**config.mk**
```make
export PLATFORM = ihp-sg13g2
export DESIGN_NAME = bus_fabric_flat
export DESIGN_NICKNAME = d
export VERILOG_FILES = /design/src/rtl/bus_fabric_if.sv /design/src/rtl/bus_fabric.sv /design/src/flat_wrapper.sv
export SDC_FILE = /design/constraint.sdc
export NUM_CORES = 1
export LEC_CHECK = 0
export BUFFER_PORTS_ARGS = -buffer_cell sg13g2_buf_1
export CORE_MARGIN = 24
export CORE_UTILIZATION = 38
export DETAILED_ROUTE_END_ITERATION = 8
export GPL_TIMING_DRIVEN = 0
export PLACE_DENSITY = 0.9
export SLEW_MARGIN = 20
export SYNTH_ARGS = -nofsm -noshare
export SYNTH_HDL_FRONTEND = slang
export SYNTH_SLANG_ARGS = --single-unit
```
**constraint.sdc**
```tcl
create_clock -name clk -period 2 [get_ports clk]
set_input_delay 0.4 -clock clk [delete_from_list [all_inputs] [get_ports clk]]
set_output_delay 0.4 -clock clk [all_outputs]
set_load 0.005 [all_outputs]
```
**src/rtl/bus_fabric_if.sv**
```systemverilog
// Lane request/return and target enable/data bundle for bus_fabric.
// slave is the fabric's view; master is the CPU-plus-targets view.
interface bus_fabric_if #(
   parameter int ADDRBITS = 15,
   parameter int NREGIONS = 3
);
   logic [ADDRBITS-1:0]   read_addr_even;
   logic [ADDRBITS-1:0]   read_addr_odd;
   logic                  read_en_even;
   logic                  read_en_odd;
   logic [ADDRBITS-1:0]   write_addr_even;
   logic [ADDRBITS-1:0]   write_addr_odd;
   logic                  write_en_even;
   logic                  write_en_odd;
   logic                  stall;
   logic [7:0]            read_data_even;
   logic [7:0]            read_data_odd;
   logic                  read_valid_even;
   logic                  read_valid_odd;
   logic [NREGIONS-1:0]   tgt_read_en_even;
   logic [NREGIONS-1:0]   tgt_read_en_odd;
   logic [NREGIONS-1:0]   tgt_write_en_even;
   logic [NREGIONS-1:0]   tgt_write_en_odd;
   logic [NREGIONS*8-1:0] tgt_read_data_even;
   logic [NREGIONS*8-1:0] tgt_read_data_odd;
   logic                  bus_err;
   logic [ADDRBITS-1:0]   err_addr;

   modport slave (
      input  read_addr_even, read_addr_odd, read_en_even, read_en_odd,
      input  write_addr_even, write_addr_odd, write_en_even, write_en_odd,
      input  tgt_read_data_even, tgt_read_data_odd,
      output stall, read_data_even, read_data_odd, read_valid_even, read_valid_odd,
      output tgt_read_en_even, tgt_read_en_odd, tgt_write_en_even, tgt_write_en_odd,
      output bus_err, err_addr
   );

   modport master (
      output read_addr_even, read_addr_odd, read_en_even, read_en_odd,
      output write_addr_even, write_addr_odd, write_en_even, write_en_odd,
      output tgt_read_data_even, tgt_read_data_odd,
      input  stall, read_data_even, read_data_odd, read_valid_even, read_valid_odd,
      input  tgt_read_en_even, tgt_read_en_odd, tgt_write_en_even, tgt_write_en_odd,
      input  bus_err, err_addr
   );
endinterface

```
**src/rtl/bus_fabric.sv**
```systemverilog
// Address decode, wait-state stall and read-return routing for the even/odd CPU lanes.
// Define BUS_FABRIC_ERRTRAP_EN to trap accesses below the first region base.
module bus_fabric #(
   parameter int                           ADDRBITS   = 15,
   parameter int                           NREGIONS   = 3,
   parameter logic [NREGIONS*ADDRBITS-1:0] REGIONBASE = {15'h4000, 15'h1000, 15'h0000},
   parameter logic [NREGIONS*4-1:0]        WAITSTATES = {4'd1, 4'd0, 4'd2}
) (
   input  logic        clk,
   input  logic        power_on_reset_n,
   bus_fabric_if.slave bus
);
   localparam int SELW = (NREGIONS > 1) ? $clog2(NREGIONS) : 1;

   // Access slots: 0 even read, 1 odd read, 2 even write, 3 odd write (also error priority order)
   logic [ADDRBITS-1:0] acc_addr   [4];
   logic [3:0]          acc_en;
   logic [SELW-1:0]     acc_sel    [4];
   logic [NREGIONS-1:0] acc_onehot [4];
   logic [3:0]          acc_mapped;
   logic [3:0]          w;
   logic [3:0]          cnt;
   logic [3:0]          cnt_next;
   logic                stall;
   logic                issue;
   logic [SELW-1:0]     sel_q_even;
   logic [SELW-1:0]     sel_q_odd;
   logic                valid_q_even;
   logic                valid_q_odd;
   logic                unm_q_even;
   logic                unm_q_odd;

   function automatic logic [SELW-1:0] region_of(input logic [ADDRBITS-1:0] addr);
      logic [SELW-1:0] idx;
      idx = '0;
      for (int i = 1; i < NREGIONS; i++) begin
         if (addr >= REGIONBASE[i*ADDRBITS +: ADDRBITS])
            idx = SELW'(i);
      end
      return idx;
   endfunction

   function automatic logic [3:0] region_wait(input logic [SELW-1:0] sel);
      return WAITSTATES[int'(sel)*4 +: 4];
   endfunction

   assign acc_addr[0] = bus.read_addr_even;
   assign acc_addr[1] = bus.read_addr_odd;
   assign acc_addr[2] = bus.write_addr_even;
   assign acc_addr[3] = bus.write_addr_odd;
   assign acc_en      = {bus.write_en_odd, bus.write_en_even, bus.read_en_odd, bus.read_en_even};

   // Decode every slot and take the worst-case wait over the active ones
   always_comb begin
      w = '0;
      for (int k = 0; k < 4; k++) begin
         acc_sel[k]    = region_of(acc_addr[k]);
         acc_onehot[k] = NREGIONS'(1) << acc_sel[k];
`ifdef BUS_FABRIC_ERRTRAP_EN
         acc_mapped[k] = (acc_addr[k] >= REGIONBASE[0 +: ADDRBITS]);
`else
         acc_mapped[k] = 1'b1;
`endif
         if (acc_en[k] && acc_mapped[k] && (region_wait(acc_sel[k]) > w))
            w = region_wait(acc_sel[k]);
      end
   end

   // Stall counter: loads w on a stalled request, issues on the cycle it reaches 1.
   // Reset also masks the combinational outputs so a held request cannot leak out.
   always_comb begin
      cnt_next = cnt;
      stall    = 1'b0;
      issue    = 1'b0;
      if (cnt == 4'd0) begin
         if (w == 4'd0) begin
            issue = 1'b1;
         end else begin
            stall    = 1'b1;
            cnt_next = w;
         end
      end else if (cnt == 4'd1) begin
         issue    = 1'b1;
         cnt_next = 4'd0;
      end else begin
         stall    = 1'b1;
         cnt_next = cnt - 4'd1;
      end
      if (!power_on_reset_n) begin
         stall = 1'b0;
         issue = 1'b0;
      end
   end

   assign bus.stall             = stall;
   assign bus.tgt_read_en_even  = (issue && acc_en[0] && acc_mapped[0]) ? acc_onehot[0] : '0;
   assign bus.tgt_read_en_odd   = (issue && acc_en[1] && acc_mapped[1]) ? acc_onehot[1] : '0;
   assign bus.tgt_write_en_even = (issue && acc_en[2] && acc_mapped[2]) ? acc_onehot[2] : '0;
   assign bus.tgt_write_en_odd  = (issue && acc_en[3] && acc_mapped[3]) ? acc_onehot[3] : '0;

   // Counter and per-lane return-routing registers
   always_ff @(posedge clk or negedge power_on_reset_n) begin
      if (!power_on_reset_n) begin
         cnt          <= '0;
         sel_q_even   <= '0;
         sel_q_odd    <= '0;
         valid_q_even <= 1'b0;
         valid_q_odd  <= 1'b0;
         unm_q_even   <= 1'b0;
         unm_q_odd    <= 1'b0;
      end else begin
         cnt          <= cnt_next;
         valid_q_even <= issue && acc_en[0];
         valid_q_odd  <= issue && acc_en[1];
         unm_q_even   <= issue && acc_en[0] && !acc_mapped[0];
         unm_q_odd    <= issue && acc_en[1] && !acc_mapped[1];
         if (issue && acc_en[0])
            sel_q_even <= acc_sel[0];
         if (issue && acc_en[1])
            sel_q_odd <= acc_sel[1];
      end
   end

   // Data is forced to zero outside valid cycles so idle and reset read back clean
   assign bus.read_valid_even = valid_q_even;
   assign bus.read_valid_odd  = valid_q_odd;
   assign bus.read_data_even  = !valid_q_even ? 8'h00 :
                                unm_q_even    ? 8'hff :
                                bus.tgt_read_data_even[int'(sel_q_even)*8 +: 8];
   assign bus.read_data_odd   = !valid_q_odd ? 8'h00 :
                                unm_q_odd    ? 8'hff :
                                bus.tgt_read_data_odd[int'(sel_q_odd)*8 +: 8];

`ifdef BUS_FABRIC_ERRTRAP_EN
   logic                err_any;
   logic [ADDRBITS-1:0] err_pick;
   logic                err_q;
   logic [ADDRBITS-1:0] err_addr_q;

   // Walk from lowest priority upward so the highest-priority unmapped slot wins
   always_comb begin
      err_any  = 1'b0;
      err_pick = '0;
      for (int k = 3; k >= 0; k--) begin
         if (acc_en[k] && !acc_mapped[k]) begin
            err_any  = 1'b1;
            err_pick = acc_addr[k];
         end
      end
   end

   always_ff @(posedge clk or negedge power_on_reset_n) begin
      if (!power_on_reset_n) begin
         err_q      <= 1'b0;
         err_addr_q <= '0;
      end else begin
         err_q <= issue && err_any;
         if (issue && err_any)
            err_addr_q <= err_pick;
      end
   end

   assign bus.bus_err  = err_q;
   assign bus.err_addr = err_addr_q;
`else
   assign bus.bus_err  = 1'b0;
   assign bus.err_addr = '0;
`endif
endmodule
```
**src/flat_wrapper.sv**
```systemverilog
// flat-port wrapper written by rule: the top's interface ports become plain ports
module bus_fabric_flat 
#(
   parameter int                           ADDRBITS   = 15,
   parameter int                           NREGIONS   = 3,
   parameter logic [NREGIONS*ADDRBITS-1:0] REGIONBASE = {15'h4000, 15'h1000, 15'h0000},
   parameter logic [NREGIONS*4-1:0]        WAITSTATES = {4'd1, 4'd0, 4'd2}
)
  (clk, power_on_reset_n, bus_read_addr_even, bus_read_addr_odd, bus_read_en_even, bus_read_en_odd, bus_write_addr_even, bus_write_addr_odd, bus_write_en_even, bus_write_en_odd, bus_tgt_read_data_even, bus_tgt_read_data_odd, bus_stall, bus_read_data_even, bus_read_data_odd, bus_read_valid_even, bus_read_valid_odd, bus_tgt_read_en_even, bus_tgt_read_en_odd, bus_tgt_write_en_even, bus_tgt_write_en_odd, bus_bus_err, bus_err_addr);
  bus_fabric_if #(.ADDRBITS(ADDRBITS), .NREGIONS(NREGIONS)) bus_i ();
  input  logic clk;
  input  logic power_on_reset_n;
  input wire logic [$bits(bus_i.read_addr_even)-1:0] bus_read_addr_even;
  input wire logic [$bits(bus_i.read_addr_odd)-1:0] bus_read_addr_odd;
  input wire logic [$bits(bus_i.read_en_even)-1:0] bus_read_en_even;
  input wire logic [$bits(bus_i.read_en_odd)-1:0] bus_read_en_odd;
  input wire logic [$bits(bus_i.write_addr_even)-1:0] bus_write_addr_even;
  input wire logic [$bits(bus_i.write_addr_odd)-1:0] bus_write_addr_odd;
  input wire logic [$bits(bus_i.write_en_even)-1:0] bus_write_en_even;
  input wire logic [$bits(bus_i.write_en_odd)-1:0] bus_write_en_odd;
  input wire logic [$bits(bus_i.tgt_read_data_even)-1:0] bus_tgt_read_data_even;
  input wire logic [$bits(bus_i.tgt_read_data_odd)-1:0] bus_tgt_read_data_odd;
  output wire logic [$bits(bus_i.stall)-1:0] bus_stall;
  output wire logic [$bits(bus_i.read_data_even)-1:0] bus_read_data_even;
  output wire logic [$bits(bus_i.read_data_odd)-1:0] bus_read_data_odd;
  output wire logic [$bits(bus_i.read_valid_even)-1:0] bus_read_valid_even;
  output wire logic [$bits(bus_i.read_valid_odd)-1:0] bus_read_valid_odd;
  output wire logic [$bits(bus_i.tgt_read_en_even)-1:0] bus_tgt_read_en_even;
  output wire logic [$bits(bus_i.tgt_read_en_odd)-1:0] bus_tgt_read_en_odd;
  output wire logic [$bits(bus_i.tgt_write_en_even)-1:0] bus_tgt_write_en_even;
  output wire logic [$bits(bus_i.tgt_write_en_odd)-1:0] bus_tgt_write_en_odd;
  output wire logic [$bits(bus_i.bus_err)-1:0] bus_bus_err;
  output wire logic [$bits(bus_i.err_addr)-1:0] bus_err_addr;
  assign bus_i.read_addr_even = bus_read_addr_even;
  assign bus_i.read_addr_odd = bus_read_addr_odd;
  assign bus_i.read_en_even = bus_read_en_even;
  assign bus_i.read_en_odd = bus_read_en_odd;
  assign bus_i.write_addr_even = bus_write_addr_even;
  assign bus_i.write_addr_odd = bus_write_addr_odd;
  assign bus_i.write_en_even = bus_write_en_even;
  assign bus_i.write_en_odd = bus_write_en_odd;
  assign bus_i.tgt_read_data_even = bus_tgt_read_data_even;
  assign bus_i.tgt_read_data_odd = bus_tgt_read_data_odd;
  assign bus_stall = bus_i.stall;
  assign bus_read_data_even = bus_i.read_data_even;
  assign bus_read_data_odd = bus_i.read_data_odd;
  assign bus_read_valid_even = bus_i.read_valid_even;
  assign bus_read_valid_odd = bus_i.read_valid_odd;
  assign bus_tgt_read_en_even = bus_i.tgt_read_en_even;
  assign bus_tgt_read_en_odd = bus_i.tgt_read_en_odd;
  assign bus_tgt_write_en_even = bus_i.tgt_write_en_even;
  assign bus_tgt_write_en_odd = bus_i.tgt_write_en_odd;
  assign bus_bus_err = bus_i.bus_err;
  assign bus_err_addr = bus_i.err_addr;
  bus_fabric #(.ADDRBITS(ADDRBITS), .NREGIONS(NREGIONS), .REGIONBASE(REGIONBASE), .WAITSTATES(WAITSTATES)) u_core (.clk(clk), .power_on_reset_n(power_on_reset_n), .bus(bus_i));
endmodule
```
# Word-level counts from Yosys, hierarchy flattened
# Index checks and enable logic that the tools add are counted.
totals:
  regBits: 10
op_classes:
  n_addsub: 1
  order_cmp: 12
  eq_ne: 2
  shifts: 10
  mux: 29
  reduce_logical: 10
ops:
  columns: ["operator", "count"]
  rows:
  - ["15-bit by 13-bit >= comparator with 1-bit output, second input constant", 4]
  - ["15-bit >= comparator, second input constant", 4]
  - ["12-bit by 5-bit indexed part select with 4-bit output, first input constant", 4]
  - ["24-bit by 6-bit indexed part select with 8-bit output", 2]
  - ["4-bit 2-to-1 mux", 7]
  - ["8-bit 2-to-1 mux", 2]
  - ["4-bit > comparator", 3]
  - ["1-bit 2-to-1 mux", 12]
  - ["3-bit 2-to-1 mux", 4]
  - ["1-bit by 2-bit left shift with 3-bit output, first input constant", 4]
  - ["1-bit logical AND", 8]
  - ["4-bit logical NOT", 2]
  - ["2-bit 2-to-1 mux", 4]
  - ["4-bit by 1-bit == test with 1-bit output, second input constant", 1]
  - ["4-bit by 1-bit > comparator with 1-bit output, second input constant", 1]
  - ["4-bit by 1-bit subtractor with 4-bit output, second input constant", 1]
  - ["2-bit != test, second input constant", 1]

# Longest topological paths before layout
depth:
  word_depth: 22
  mapped_depth: 5
  depth_no_buf: 5

# Worst setup path before layout
# No wires, ideal clock.
synth_path:
  path_kind: "input to output"
  start: "input bus_write_en_odd"
  end: "output bus_tgt_read_en_odd[2]"
  t_arrival_ns: 1.140
  slack_ns: 0.460
  path_stages: 5
  path_cell_list: "nor2b_2 > a21oi_2 > or4_1 > o21ai_1 > and2_1"
synth_between:
  elab_chain_cells: 8
synth_lines:
  columns: ["item", "line_no", "text"]
  rows:
  - ["start: declaration", "flat_wrapper.sv:20", "input wire logic [$bits(bus_i.write_en_odd)-1:0] bus_write_en_odd;"]
  - ["1-bit logical AND", "bus_fabric.sv:64", "if (acc_en[k] && acc_mapped[k] && (region_wait(acc_sel[k]) > w))"]
  - ["4-bit 2-to-1 mux", "bus_fabric.sv:64", null]
  - ["4-bit logical NOT", "bus_fabric.sv:76", "if (w == 4'd0) begin"]
  - ["1-bit 2-to-1 mux", "bus_fabric.sv:76", null]
  - ["1-bit 2-to-1 mux", "bus_fabric.sv:75", "if (cnt == 4'd0) begin"]
  - ["1-bit 2-to-1 mux", "bus_fabric.sv:89", "if (!power_on_reset_n) begin"]
  - ["1-bit logical AND", "bus_fabric.sv:97", "assign bus.tgt_read_en_odd = (issue && acc_en[1] && acc_mapped[1]) ? acc_onehot[1] : '0;"]
  - ["3-bit 2-to-1 mux", "bus_fabric.sv:97", null]
  - ["end: declaration", "flat_wrapper.sv:29", "output wire logic [$bits(bus_i.tgt_read_en_odd)-1:0] bus_tgt_read_en_odd;"]
# Every way passes these cells.

# Final worst setup path
layout_path:
  start: "input bus_read_en_odd"
  end: "output bus_tgt_read_en_even[1]"
layout_between:
  elab_chain_cells: 14
layout_lines:
  columns: ["item", "line_no", "text"]
  rows:
  - ["start: declaration", "flat_wrapper.sv:16", "input wire logic [$bits(bus_i.read_en_odd)-1:0] bus_read_en_odd;"]
  - ["1-bit logical AND (*)", "bus_fabric.sv:64", null]
  - ["4-bit 2-to-1 mux (*)", "bus_fabric.sv:64", null]
  - ["4-bit > comparator", "bus_fabric.sv:64", null]
  - ["1-bit logical AND", "bus_fabric.sv:64", null]
  - ["4-bit 2-to-1 mux (*)", "bus_fabric.sv:64", null]
  - ["4-bit > comparator", "bus_fabric.sv:64", null]
  - ["1-bit logical AND", "bus_fabric.sv:64", null]
  - ["4-bit 2-to-1 mux (*)", "bus_fabric.sv:64", null]
  - ["4-bit logical NOT (*)", "bus_fabric.sv:76", null]
  - ["1-bit 2-to-1 mux (*)", "bus_fabric.sv:76", null]
  - ["1-bit 2-to-1 mux (*)", "bus_fabric.sv:75", null]
  - ["1-bit 2-to-1 mux (*)", "bus_fabric.sv:89", null]
  - ["1-bit logical AND (*)", "bus_fabric.sv:96", "assign bus.tgt_read_en_even = (issue && acc_en[0] && acc_mapped[0]) ? acc_onehot[0] : '0;"]
  - ["3-bit 2-to-1 mux (*)", "bus_fabric.sv:96", null]
  - ["end: declaration", "flat_wrapper.sv:28", "output wire logic [$bits(bus_i.tgt_read_en_even)-1:0] bus_tgt_read_en_even;"]
# Mark *: on every way between the ends. The rest lies on a longest branch, timed or not.

==> flow_summary.toml <==
[setup_path]
end_kind = "output port"
critPathMaxFanout = 5
regToRegEndpoint = "u_core.sel_q_even[0]"
startpoint_type = "input port"
rr_startpoint = "u_core.cnt[0]"
cp_data_arrival_time_ps = 1400
crit_required_ps = 1600
rr_worst_depth = 5
r2r_setup_slack_ps = 790
critPathKind = "in2out"

[layout]
diodes = 0
final_cell_mix = "buf_1 (123), mux2_1 (21), a22oi_1 (18), nor2b_1 (18), tielo (16)"
design_area_mm2 = 0.00291
drive_gt1_frac = 0.0543
fillers = 273
final_common_cell = "buf_1"
area_delta_synth_final_pct = 45.9
stdcell_count = 276
layout.nets = 392

[sta]
max_freq_mhz = 556
slew_violations = 0
worst_slack_ps = 203
fin_crit_sh = 0.898
setup_tns_ps = 0
tightest_slew_ps = 327
drv_fanout = 0
finalHoldViolCount = 0
finalClockSkew_ps = 0.571
setup_violations = 0
rsz0062_at_grt = "no"
period_needed_ps = 1800
max_slew_margin = 0.869

[floorplanning]
die_x_um = 120
core_area_mm2 = 0.00490
tap_cells = 0
std_cell_rows = 18
ioPinCount = 161
die_y_um = 120
initial_core_util = 0.407
die_area_mm2 = 0.0145

[drt]
drt_pass1_iterations = 4
num_vias = 1386
via_per_inst = 5.02
wirelength_um = 6800
drc_errors = 0
wl_per_cell_um = 24.6
drt_iter0_drc = 114
postRouteAntennaNets = 0

[worst_hold_path]
hold_class = "reg2reg"
hold_depth = 2
whs_endpoint = "u_core.cnt[1]"
worstHoldStart = "u_core.cnt[0]"

[cts]
cts.sink_count = 10
htree_levels = 1
cts.hold.buffers_added = 0
path_clk_slew_ps = 40
cts-root-buf = "buf_4"
cts_setup_buffers = 0
cts_tree = "done"
cts_buffers = 3
cts_resized = 0
cts_buffer_depth = 2
clk_latency_ps = 160

[logic_synthesis]
synth.distinct_cells = 24
yosysWarningCount = 1
ys_ff_latch = 10
ys_seq_area_frac = 0.246
syn_area_mm2 = 0.00199
syn_inst = 153
postSynthAreaPerCell_um2 = 13.0

[grt]
grt_max_degree = 9
grt_overflow_total = 0
grt_pass1_wl_um = 9680
antenna_found_initial = 0
grt_usage = 0.0626
first_global_vias = 1331

[flow_run]
maxCapViolCount = 0

[placed_design]
gp_congestion = 0.587
dp_hpwl_um = 6220
io_buffers = 96
dp.cells = 273
place_area_mm2 = 0.00286
place_ws_ps = 193

[power]
power_mw = 1.06
power_leakage_nw = 138
power.density_mw_per_mm2 = 364
ir_worst_vdd_v = 0.00537

[status]
outcome = "finished, final reports clean"
## cells by family after synthesis
group	share of synthesized area
compound gates	0.152
buf+inv	0.0765
flops	0.246
mux	0.191
other cells	0.00364
simple gates	0.331
## area by class of cell
class | count | area [um2] | area share
buffer | 18 | 131 | 0.0449
clock buffer | 3 | 43.5 | 0.0150
inverter | 4 | 21.8 | 0.00749
multi-input combinational | 120 | 1340 | 0.462
sequential | 10 | 490 | 0.169
tie | 16 | 116 | 0.0400
timing repair buffer | 105 | 762 | 0.262
## registers in the layout (all words and copies together), names as in the netlist
signal / cells
u_core.cnt: 4
u_core.bus.read_valid_odd: 1
u_core.sel_q_odd: 2
u_core.sel_q_even: 2
u_core.bus.read_valid_even: 1
## report_power, final
group / internal [mW] / switching (mW) / total, mW
clock network: 0.0549 / 0.0382 / 0.0932
registers: 0.360 / 0.0191 / 0.379
logic: 0.294 / 0.293 / 0.586
total: 0.709 / 0.350 / 1.06
## metrics by stage
step	hold WS (ps)	utilization
after global placement	285	0.571
after global routing	331	0.593
after floorplan	271	-
after CTS	303	0.593
final	303	0.593
after detailed placement	291	0.584
## worst max-delay path, cell delays in order
cell and delay, ps:
buf_1 70, nor2b_2 130, a21oi_1 110, or4_1 220, o21ai_1 230, and2_1 140, buf_1 90
## metal layers
metal   GRT usage  vias up  wire length [um]
Metal1          -      770                 -
Metal4    0.00363        0               173
Metal5          0        -                 0
Metal2      0.186      582              4250
Metal3     0.0752       34              2380
## Yosys cell counts (all sizes together)
cell type / n / area share
nand2: 12 / 0.044
and2: 8 / 0.036
a22oi: 18 / 0.098
nand4: 2 / 0.011
a21oi: 5 / 0.031
nor2b: 22 / 0.11
nand3: 1 / 0.0046
dfrbpq: 10 / 0.25
o21ai: 5 / 0.023
nand2b: 2 / 0.0091
and3: 1 / 0.0064
nor3: 10 / 0.049
nor4: 2 / 0.011
nor2: 9 / 0.040
mux2: 21 / 0.19
buf: 18 / 0.066
tielo: 1 / 0.0036
inv: 4 / 0.011
or2: 1 / 0.0046
or4: 1 / 0.0073
## worst max path at each step
stage / startpoint / slack, ps / cells after the start / end
global route: bus_read_en_odd / 120 / 8 / bus_tgt_write_en_even[1]
global placement: power_on_reset_n / 160 / 6 / bus_tgt_read_en_odd[1]
CTS: bus_read_en_odd / 190 / 7 / bus_tgt_read_en_even[1]
detailed placement: bus_read_en_odd / 190 / 7 / bus_tgt_read_en_even[1]
finish: bus_read_en_odd / 200 / 7 / bus_tgt_read_en_even[1]
floorplan: bus_write_en_odd / 460 / 5 / bus_tgt_read_en_odd[2]
Note: power is estimated with default switching activity, not from simulation.
